File: config.mk
export PLATFORM = asap7
export DESIGN_NAME = prbs_derandomizer_flat
export DESIGN_NICKNAME = d
export VERILOG_FILES = /design/src/rtl/wimax_pkg.sv /design/src/rtl/prbs_derandomizer_if.sv /design/src/rtl/prbs_lfsr15.sv /design/src/rtl/prbs_derandomizer.sv /design/src/flat_wrapper.sv
export SDC_FILE = /design/constraint.sdc
export NUM_CORES = 1
export LEC_CHECK = 0
export BUFFER_PORTS_ARGS = -buffer_cell BUFx3_ASAP7_75t_R
export CAP_MARGIN = 10
export CORE_MARGIN = 1
export CORE_UTILIZATION = 35
export CORNER = TC
export DETAILED_ROUTE_END_ITERATION = 10
export GPL_TIMING_DRIVEN = 0
export PLACE_DENSITY = 0.51
export SLEW_MARGIN = 20
export SYNTH_ARGS = -nofsm -noshare
export SYNTH_HDL_FRONTEND = slang
export SYNTH_SLANG_ARGS = --single-unit
File: constraint.sdc
# times in ps, capacitances in fF
create_clock -name clock -period 400 [get_ports clock]
set_clock_uncertainty 10 [all_clocks]
set_input_delay 60 -clock clock [delete_from_list [all_inputs] [get_ports clock]]
set_output_delay 60 -clock clock [all_outputs]
set_load 2 [all_outputs]
File: src/rtl/wimax_pkg.sv
// Shared definitions for the WiMAX PRBS randomizer / derandomizer pair.
package wimax_pkg;

  localparam int LFSR_W = 15;

  localparam logic [LFSR_W-1:0] DEFAULT_SEED = 15'b101_010_001_110_110;

  localparam int DEFAULT_BLOCK_LEN = 96;

  typedef enum logic {
    IDLE = 1'b0,
    RUN  = 1'b1
  } state_e;

  // Keystream bit of the 1 + x^14 + x^15 generator for a given register state.
  function automatic logic prbs_key(input logic [LFSR_W-1:0] lfsr);
    return lfsr[13] ^ lfsr[14];
  endfunction

endpackage

File: src/rtl/prbs_derandomizer_if.sv
// Handshake bundle between the derandomizer and its upstream/downstream peers.
interface prbs_derandomizer_if;

  logic        seed_load;
  logic        data_in;
  logic        valid_in;
  logic        ready_out;
  logic        data_out;
  logic        valid_out;
  logic        last_out;
  logic        ready_in;
  logic [15:0] bit_count;

  // Environment side: drives the burst control, input stream and downstream ready.
  modport master (
    output seed_load, data_in, valid_in, ready_in,
    input  ready_out, data_out, valid_out, last_out, bit_count
  );

  // Derandomizer side.
  modport slave (
    input  seed_load, data_in, valid_in, ready_in,
    output ready_out, data_out, valid_out, last_out, bit_count
  );

endinterface

File: src/rtl/prbs_lfsr15.sv
// 15-bit Fibonacci LFSR with synchronous seed load and single-bit step.
// Shared between the transmit randomizer and the receive derandomizer.
module prbs_lfsr15
  import wimax_pkg::*;
#(
  parameter logic [LFSR_W-1:0] SEED = DEFAULT_SEED
) (
  input  logic clock,
  input  logic reset,
  input  logic load_i,
  input  logic step_i,
  output logic key_o
);

  logic [LFSR_W-1:0] lfsr_q;
  logic [LFSR_W-1:0] lfsr_d;
  logic              key_s;

  assign key_s = prbs_key(lfsr_q);
  assign key_o = key_s;

  // Next register value: load wins over step, otherwise hold.
  always_comb begin
    lfsr_d = lfsr_q;
    if (load_i) begin
      lfsr_d = SEED;
    end else if (step_i) begin
      lfsr_d = {lfsr_q[13:0], key_s};
    end else begin
      lfsr_d = lfsr_q;
    end
  end

  // LFSR state register; cleared to zero so a seed load is needed before use.
  always_ff @(posedge clock or negedge reset) begin
    if (!reset) begin
      lfsr_q <= {LFSR_W{1'b0}};
    end else begin
      lfsr_q <= lfsr_d;
    end
  end

endmodule

File: src/rtl/prbs_derandomizer.sv
// Receive-side PRBS derandomizer: XORs each accepted bit with the LFSR
// keystream, restarts the keystream every BLOCK_LEN bits, and presents the
// result through a single output register stage with valid/ready handshake.
module prbs_derandomizer
  import wimax_pkg::*;
#(
  parameter logic [LFSR_W-1:0] SEED      = DEFAULT_SEED,
  parameter int                BLOCK_LEN = DEFAULT_BLOCK_LEN
) (
  input  logic                clock,
  input  logic                reset,
  prbs_derandomizer_if.slave  bus
);

  localparam logic [15:0] LAST_IDX = 16'(BLOCK_LEN - 1);

  state_e      state_q;
  state_e      state_d;
  logic [15:0] bit_count_q;
  logic [15:0] bit_count_d;
  logic        data_q;
  logic        data_d;
  logic        valid_q;
  logic        valid_d;
  logic        last_q;
  logic        last_d;

  logic        ready_s;
  logic        accept_s;
  logic        xfer_s;
  logic        last_idx_s;
  logic        key_s;
  logic        lfsr_load_s;
  logic        lfsr_step_s;

  assign last_idx_s  = (bit_count_q == LAST_IDX);
  assign accept_s    = bus.valid_in && ready_s;
  assign xfer_s      = valid_q && bus.ready_in;
  // The block boundary reloads the seed; a burst start does the same.
  assign lfsr_load_s = bus.seed_load || (accept_s && last_idx_s);
  assign lfsr_step_s = accept_s && !last_idx_s;

  prbs_lfsr15 #(
    .SEED (SEED)
  ) u_lfsr (
    .clock  (clock),
    .reset  (reset),
    .load_i (lfsr_load_s),
    .step_i (lfsr_step_s),
    .key_o  (key_s)
  );

  // Input readiness: only while running, when the output slot is free or
  // draining, and never in the cycle a burst restart is requested.
  always_comb begin
    ready_s = 1'b0;
    if (state_q == RUN) begin
      ready_s = (!valid_q || bus.ready_in) && !bus.seed_load;
    end else begin
      ready_s = 1'b0;
    end
  end

  // Burst FSM: leave IDLE on the first seed load and stay running until reset.
  always_comb begin
    state_d = state_q;
    case (state_q)
      IDLE: begin
        if (bus.seed_load) begin
          state_d = RUN;
        end else begin
          state_d = IDLE;
        end
      end
      RUN:     state_d = RUN;
      default: state_d = IDLE;
    endcase
  end

  // Bit index within the block: restart on seed load, wrap at the block end.
  always_comb begin
    bit_count_d = bit_count_q;
    if (bus.seed_load) begin
      bit_count_d = 16'd0;
    end else if (accept_s) begin
      if (last_idx_s) begin
        bit_count_d = 16'd0;
      end else begin
        bit_count_d = bit_count_q + 16'd1;
      end
    end else begin
      bit_count_d = bit_count_q;
    end
  end

  // Output slot: load on acceptance (replacing any draining bit), empty on a
  // transfer with nothing new, otherwise hold for a stalled downstream.
  always_comb begin
    data_d  = data_q;
    valid_d = valid_q;
    last_d  = last_q;
    if (accept_s) begin
      data_d  = bus.data_in ^ key_s;
      valid_d = 1'b1;
      last_d  = last_idx_s;
    end else if (xfer_s) begin
      data_d  = data_q;
      valid_d = 1'b0;
      last_d  = 1'b0;
    end else begin
      data_d  = data_q;
      valid_d = valid_q;
      last_d  = last_q;
    end
  end

  // State, counter and output registers.
  always_ff @(posedge clock or negedge reset) begin
    if (!reset) begin
      state_q     <= IDLE;
      bit_count_q <= 16'd0;
      data_q      <= 1'b0;
      valid_q     <= 1'b0;
      last_q      <= 1'b0;
    end else begin
      state_q     <= state_d;
      bit_count_q <= bit_count_d;
      data_q      <= data_d;
      valid_q     <= valid_d;
      last_q      <= last_d;
    end
  end

  assign bus.ready_out = ready_s;
  assign bus.data_out  = data_q;
  assign bus.valid_out = valid_q;
  assign bus.last_out  = last_q;
  assign bus.bit_count = bit_count_q;

endmodule
File: src/flat_wrapper.sv
// flat-port wrapper written by rule: the top's interface ports become plain ports
module prbs_derandomizer_flat import wimax_pkg::*;
#(
  parameter logic [LFSR_W-1:0] SEED      = DEFAULT_SEED,
  parameter int                BLOCK_LEN = DEFAULT_BLOCK_LEN
)
  (clock, reset, bus_seed_load, bus_data_in, bus_valid_in, bus_ready_in, bus_ready_out, bus_data_out, bus_valid_out, bus_last_out, bus_bit_count);
  prbs_derandomizer_if bus_i ();
  input  logic clock;
  input  logic reset;
  input wire logic [$bits(bus_i.seed_load)-1:0] bus_seed_load;
  input wire logic [$bits(bus_i.data_in)-1:0] bus_data_in;
  input wire logic [$bits(bus_i.valid_in)-1:0] bus_valid_in;
  input wire logic [$bits(bus_i.ready_in)-1:0] bus_ready_in;
  output wire logic [$bits(bus_i.ready_out)-1:0] bus_ready_out;
  output wire logic [$bits(bus_i.data_out)-1:0] bus_data_out;
  output wire logic [$bits(bus_i.valid_out)-1:0] bus_valid_out;
  output wire logic [$bits(bus_i.last_out)-1:0] bus_last_out;
  output wire logic [$bits(bus_i.bit_count)-1:0] bus_bit_count;
  assign bus_i.seed_load = bus_seed_load;
  assign bus_i.data_in = bus_data_in;
  assign bus_i.valid_in = bus_valid_in;
  assign bus_i.ready_in = bus_ready_in;
  assign bus_ready_out = bus_i.ready_out;
  assign bus_data_out = bus_i.data_out;
  assign bus_valid_out = bus_i.valid_out;
  assign bus_last_out = bus_i.last_out;
  assign bus_bit_count = bus_i.bit_count;
  prbs_derandomizer #(.SEED(SEED), .BLOCK_LEN(BLOCK_LEN)) u_core (.clock(clock), .reset(reset), .bus(bus_i));
endmodule
==> results.json, run 1 <==
{
  "cts_tree": "done",
  "cts_setup_buffers": 0,
  "dp_hpwl_um": 376,
  "path_clk_slew_ps": 38,
  "avgSynthCellArea_sq_um": 0.148,
  "worst_pin_slew_ps": 112,
  "period_share": 0.796,
  "postSynthCellCount": 185,
  "slew_viol_final": 0,
  "slew-limit-headroom": 0.651,
  "power_mw": 0.176,
  "max_stage_delay_ps": 88,
  "firstDrtPassIters": 2,
  "grt_pass1_vias": 1853,
  "cp_common_cell": "OR5x1",
  "yosysWarnings": 1,
  "htree_levels": 2,
  "place_congestion": 0.535,
  "ys_ff_latch": 35,
  "hold_class": "in -> async",
  "wl_per_cell_um": 1.73,
  "port_buffers": 24,
  "worstPathCellList": "OR5x1 > OR5x1 > OA21x2 > BUFx6f > AOI22x1",
  "yosysTopAreaCell": "DFFASRHQNx1",
  "via_per_inst": 6.30,
  "grtUsagem2": 0.138,
  "antenna_cells": 0,
  "drcViolationCount": 0,
  "yosysUniqueCellTypes": 27,
  "m3_length_um": 256,
  "r2r_start": "u_core.bus.bit_count[0]$_DFFE_PN0P_",
  "die_h_um": 10.8,
  "fillers": 414,
  "first_iter_violations": 30,
  "rsz0062_at_grt": "no",
  "finish.utilization": 0.442,
  "use_m3": 0.107,
  "cts-root-buf": "BUFx2",
  "post_cts_resized": 0,
  "outcome": "finished clean",
  "startpoint": "u_core.bus.bit_count[0]$_DFFE_PN0P_",
  "core-area_sq_um": 76.0,
  "die_w_um": 10.8,
  "crit_type": "reg -> reg",
  "ir_worst_vdd_v": 0.00189,
  "drtAntennaViolNets": 0,
  "path_max_fanout": 9,
  "final.min_clock_period_ps": 318,
  "netlist.area_leader.share": 0.484,
  "placed_cells": 307,
  "vias": 1985,
  "clk_latency_ps": 54,
  "synth.yosys.seq_area_share": 0.484,
  "finalSetupTns_ps": 0,
  "m4_length_um": 37,
  "holdBufCountCts": 0,
  "overflow": 0,
  "wirelength_um": 544,
  "p_leak_nw": 23.6,
  "numCtsBuffers": 5,
  "track_usage": 0.0576,
  "max_freq_ghz": 3.14,
  "max-clock-path-buffers": 2,
  "use_m4": 0.0221,
  "power.density_nw_per_um2": 5240,
  "instances_no_fill": 315,
  "hold_viol_final": 0,
  "top_usage_layer": "M2",
  "ios": 26,
  "drive_gt1_frac": 0.259,
  "synth_ff_type": "DFFASRHQNx1",
  "dieArea_sq_um": 118,
  "cp_slowest_cell": "DFFASRHQNx1",
  "nets": 256,
  "grt_max_degree": 36,
  "worst_setup_path_end_kind": "flop",
  "yosys-top-cells-area": "DFFASRHQNx1 (48%), NOR2x1 (5.1%), AO21x1 (4.8%), AOI22x1 (4.3%), INVx1 (4.1%)",
  "wl_m2_um": 236,
  "clock-sinks": 35,
  "worstPathArrival_ps": 343,
  "floorplan.initialDensity": 0.360,
  "maxCapViolCount": 0,
  "start_kind": "flop",
  "finalSetupViolCount": 0,
  "cp.required_ps": 425,
  "synth_area_sq_um": 27.4,
  "rows": 32,
  "synthArstFlopShare": 1.00,
  "area_growth_pct": 22.6,
  "grt_pass1_wl_um": 892
}
## routing by layer
layer,vias up,share of wire
M6,0,0
M1,741,-
M5,0,0.024
M2,1139,0.43
M3,88,0.47
M4,17,0.068
M7,-,0
## flip-flops by register name, indices dropped and copies added (netlist names)
register	cells
u_core.state_q	1
u_core.u_lfsr.lfsr_q	15
u_core.bus.last_out	1
u_core.bus.data_out	1
u_core.bus.bit_count	16
u_core.bus.valid_out	1
## Yosys cell counts, drive strengths merged (5+ instances only)
cell,instances
AOI22,8
OR3,8
BUF,13
OR4,8
INV,26
AND5,6
DFFASRHQN,35
NAND2,5
NOR2,16
AO21,15
OR5,5
## cell type report
cell class              count  area (sq um)  area share
tie cells                  35          1.53      0.0456
flip-flops and latches     35          13.3       0.395
clock buffers               6         0.539      0.0161
inverters                  26          1.14      0.0339
repair buffers             24          2.10      0.0625
plain buffers              13          1.02      0.0304
well taps                  64          1.87      0.0556
multi-input cells         110          11.9       0.355
clock inverters             2         0.190     0.00564
## per-stage QoR
step                      hold WS [ps]  instance area [sq um]  worst slack [ps]
final                             1.77                   33.6              81.6
after global routing              2.92                   33.6              72.7
after CTS                         4.02                   33.6              82.9
after detailed placement          47.7                   32.9              86.0
after global placement            46.9                   32.9              86.9
after floorplan                   28.8                   28.9               104
## final timing paths
check | end | slack, ps | depth (start not counted)
setup / recovery | u_core.u_lfsr.lfsr_q[1]$_DFFE_PN0P_ | 82 | 5
hold / removal | u_core.bus.bit_count[13]$_DFFE_PN0P_ | 2 | 1
setup reg to reg | u_core.u_lfsr.lfsr_q[1]$_DFFE_PN0P_ | 82 | 5
hold reg to reg | u_core.u_lfsr.lfsr_q[9]$_DFFE_PN0P_ | 46 | 1
max in group asynchronous | u_core.bus.bit_count[5]$_DFFE_PN0P_ | 345 | 1
min in group clock | u_core.bus.valid_out$_DFFE_PN0P_ | 16 | 2
## layout by cell type, fill, tap and decap left out, drive strengths merged
| master | count |
|---|---|
| INV | 28 |
| BUF | 43 |
| OR4 | 8 |
| AOI22 | 8 |
| OR5 | 5 |
| OAI21 | 3 |
| AOI211 | 1 |
| AND4 | 4 |
| NAND2 | 5 |
| OAI22 | 4 |
| AND2 | 4 |
| OR3 | 8 |
| OA21 | 2 |
| DFFASRHQN | 35 |
| AO31 | 1 |
| TIEHI | 35 |
| AND3 | 4 |
| OA211 | 4 |
| AOI21 | 1 |
| XNOR2 | 3 |
| AO21 | 15 |
| OR2 | 4 |
| OA31 | 2 |
| NOR3 | 2 |
| NOR2 | 16 |
| AND5 | 6 |
## kinds of logic (layout without fill, tap and decap cells)
logic type             count (synthesis)  in the layout  synth area share
AO/OA/AOI/OAI                         41             41             0.184
XOR/XNOR                               3              3            0.0176
buffers and inverters                 39             71            0.0787
flip-flops                            35             35             0.484
AND/OR/NAND/NOR                       66             66             0.234
other                                  1             35           0.00160
## report_power, final
group / switching [mW] / total (mW) / internal, mW
clock network: 0.0388 / 0.0628 / 0.0239
registers: 0.00484 / 0.0820 / 0.0771
logic: 0.0186 / 0.0313 / 0.0128
## worst max-delay path, delay by kind of cell, from the launching register on
kind	cells	cell delay [ps]
buffers and inverters	1	23
flip-flops	1	88
AND/OR/NAND/NOR	2	127
AO/OA/AOI/OAI	2	47
(Power assumes the default switching activity.)
==> run 2: changes to the inputs <==
--- a/config.mk
+++ b/config.mk
@@ -12,7 +12,7 @@
 export CORNER = TC
 export DETAILED_ROUTE_END_ITERATION = 10
 export GPL_TIMING_DRIVEN = 0
-export PLACE_DENSITY = 0.51
+export PLACE_DENSITY = 0.53
 export SLEW_MARGIN = 20
 export SYNTH_ARGS = -nofsm -noshare
 export SYNTH_HDL_FRONTEND = slang
==> constraint.sdc (replaced) <==
# times in ps, capacitances in fF
create_clock -name clock -period 280 [get_ports clock]
set_clock_uncertainty 10 [all_clocks]
set_input_delay 42 -clock clock [delete_from_list [all_inputs] [get_ports clock]]
set_output_delay 42 -clock clock [all_outputs]
set_load 2 [all_outputs]
==> run 2 against run 1 <==
Net effect: the flow now finishes with violations (negative hold slack); core utilization rose by 1.1 points; final area rose by 2.6%; maximum frequency rose by 16%; clock power rose by 43%; count of clock-buffer cells in the layout did not move; critical endpoint unchanged; wire length rose by 1.5%.
==> results.json, run 2 (same netlist as run 1, synthesis figures left out) <==
{
  "outcome": "complete, but fails checks",
  "violations": "negative hold slack",
  "worst_pin_slew_ps": 122,
  "path_clk_slew_ps": 38,
  "worstPathArrival_ps": 297,
  "cts_tree": "done",
  "htree_levels": 2,
  "startpoint": "u_core.bus.bit_count[3]$_DFFE_PN0P_",
  "worst_setup_path_end_kind": "flop",
  "area_growth_pct": 25.7,
  "fillers": 426,
  "power.density_nw_per_um2": 7340,
  "track_usage": 0.0584,
  "instances_no_fill": 324,
  "first_iter_violations": 43,
  "rows": 32,
  "core-area_sq_um": 76.0,
  "switchingPower_mw": 0.0892,
  "worstPathCellList": "OR5x1 > OR5x1 > OA21x2 > AOI22x1",
  "die_w_um": 10.8,
  "reg2reg_slack_ps": 7,
  "drcViolationCount": 0,
  "m3_length_um": 261,
  "numCtsBuffers": 5,
  "grt_max_degree": 36,
  "reg2reg_depth": 4,
  "path_max_fanout": 5,
  "pre_cts_ws_ps": -31.5,
  "highest_layer": "M5",
  "floorplan.initialDensity": 0.360,
  "crit_type": "reg -> reg",
  "final.min_clock_period_ps": 273,
  "maxCapViolCount": 0,
  "ios": 26,
  "cp.required_ps": 304,
  "port_buffers": 24,
  "nets": 265,
  "r2r_end": "u_core.u_lfsr.lfsr_q[1]$_DFFE_PN0P_",
  "die_h_um": 10.8,
  "cp_common_cell": "OR5x1",
  "slew_viol_final": 0,
  "m4_length_um": 42,
  "finalSetupViolCount": 0,
  "overflow": 0,
  "placed_cells": 307,
  "worstSetupEndpoint": "u_core.u_lfsr.lfsr_q[1]$_DFFE_PN0P_",
  "wl_m2_um": 235,
  "max-clock-path-buffers": 2,
  "vias": 1973,
  "clk_latency_ps": 54,
  "period_share": 0.977,
  "dp_hpwl_um": 381,
  "fin_ws_ps": 6.57,
  "rsz0062_at_grt": "no",
  "wirelength_um": 552,
  "max_freq_ghz": 3.66,
  "hold_class": "in -> async",
  "r2r_start": "u_core.bus.bit_count[3]$_DFFE_PN0P_",
  "dieArea_sq_um": 118,
  "drive_gt1_frac": 0.292,
  "grt_pass1_vias": 1794,
  "finalHoldWorstSlack_ps": -5.15,
  "p_leak_nw": 25.2,
  "power_frac_seq": 0.460,
  "final_cell_mix": "DFFASRHQNx1 (35), TIEHIx1 (35), BUFx3 (31)",
  "largest_reg_flops": 16,
  "place_congestion": 0.541,
  "max_stage_delay_ps": 68,
  "switching_share": 0.353,
  "ir_worst_vdd_v": 0.00213,
  "hold_viol_final": 6,
  "slew-limit-headroom": 0.619,
  "grt_pass1_wl_um": 894,
  "start_kind": "flop",
  "power_mw": 0.253,
  "drtAntennaViolNets": 0,
  "cts-root-buf": "BUFx2",
  "wl_per_cell_um": 1.70,
  "via_per_inst": 6.09,
  "p_int_mw": 0.164,
  "comb_power_share": 0.185,
  "firstDrtPassIters": 3,
  "pwr-share-clk": 0.355,
  "antenna_cells": 0,
  "clock-sinks": 35,
  "finish.utilization": 0.453,
  "cp_slowest_cell": "DFFASRHQNx1"
}
-- run 2: changes by cell type in the layout (fill, tap and decap cells not counted) --
| cell | before | now |
|---|---|---|
| NOR2x1 | 16 | 15 |
| OR4x1 | 8 | 7 |
| OA21x2 | 2 | 3 |
| OR4x2 | 0 | 1 |
| NOR2x2 | 0 | 1 |
| BUFx2 | 17 | 18 |
| BUFx3 | 24 | 31 |
-- run 2: cell type report --
class,instances,area (sq um),area share
Timing Repair Buffer,33,2.84,0.0825
Tie cell,35,1.53,0.0444
Sequential cell,35,13.3,0.385
Inverter,26,1.14,0.0330
Tap cell,64,1.87,0.0542
Clock buffer,6,0.539,0.0157
Clock inverter,2,0.190,0.00550
Multi-Input combinational cell,111,12.1,0.352
Buffer,12,0.962,0.0279
-- run 2: stage by stage --
stage | cell area, sq um | setup TNS [ps]
floorplan | 29.0 | -133
global placement | 32.9 | -363
detailed placement | 32.9 | -369
CTS | 34.4 | 0
global route | 34.5 | 0
finish | 34.5 | 0
-- run 2: metal layers --
layer / vias up / track usage
M1: 761 / -
M6: 0 / 0
M4: 14 / 0.0207
M7: - / 0
M2: 1113 / 0.141
M3: 85 / 0.109
M5: 0 / 0.0153
-- run 2: what timing repair did --
action | 4_1_cts | 5_1_grt
cloned | 1 | 0
endpoints found under the hold margin | 37 | 0
setup buffers | 6 | 0
endpoints found under the setup margin | 22 | 15
gates resized for setup | 0 | 3
pin swaps | 2 | 1
hold buffers | 3 | 0
-- run 2: worst min path at each step --
| stage | start | endpoint | slack (ps) |
|---|---|---|---|
| 2_1_floorplan | reset | u_core.bus.bit_count[0]$_DFFE_PN0P_ | 11 |
| 3_3_place_gp | u_core.u_lfsr.lfsr_q[8]$_DFFE_PN0P_ | u_core.u_lfsr.lfsr_q[9]$_DFFE_PN0P_ | 48 |
| 3_5_place_dp | u_core.u_lfsr.lfsr_q[8]$_DFFE_PN0P_ | u_core.u_lfsr.lfsr_q[9]$_DFFE_PN0P_ | 48 |
| 4_1_cts | reset | u_core.bus.bit_count[13]$_DFFE_PN0P_ | 1 |
| 5_1_grt | reset | u_core.bus.bit_count[13]$_DFFE_PN0P_ | 0.7 |
| 6_report | reset | u_core.bus.bit_count[11]$_DFFE_PN0P_ | -5 |
-- run 2: critical path, delay by kind of cell (launching register included) --
family,cells,cell delay (ps)
compound gates,2,60
flops,1,68
simple gates,2,114
-- run 2: power by group through the flow --
| stage | clock, mW | combinational (mW) | sequential [mW] |
|---|---|---|---|
| 2_1_floorplan | 0 | 0.0322 | 0.120 |
| 3_3_place_gp | 0 | 0.0449 | 0.121 |
| 3_5_place_dp | 0 | 0.0448 | 0.121 |
| 4_1_cts | 0.0909 | 0.0472 | 0.116 |
| 5_1_grt | 0.0947 | 0.0496 | 0.117 |
| 6_report | 0.0897 | 0.0468 | 0.116 |
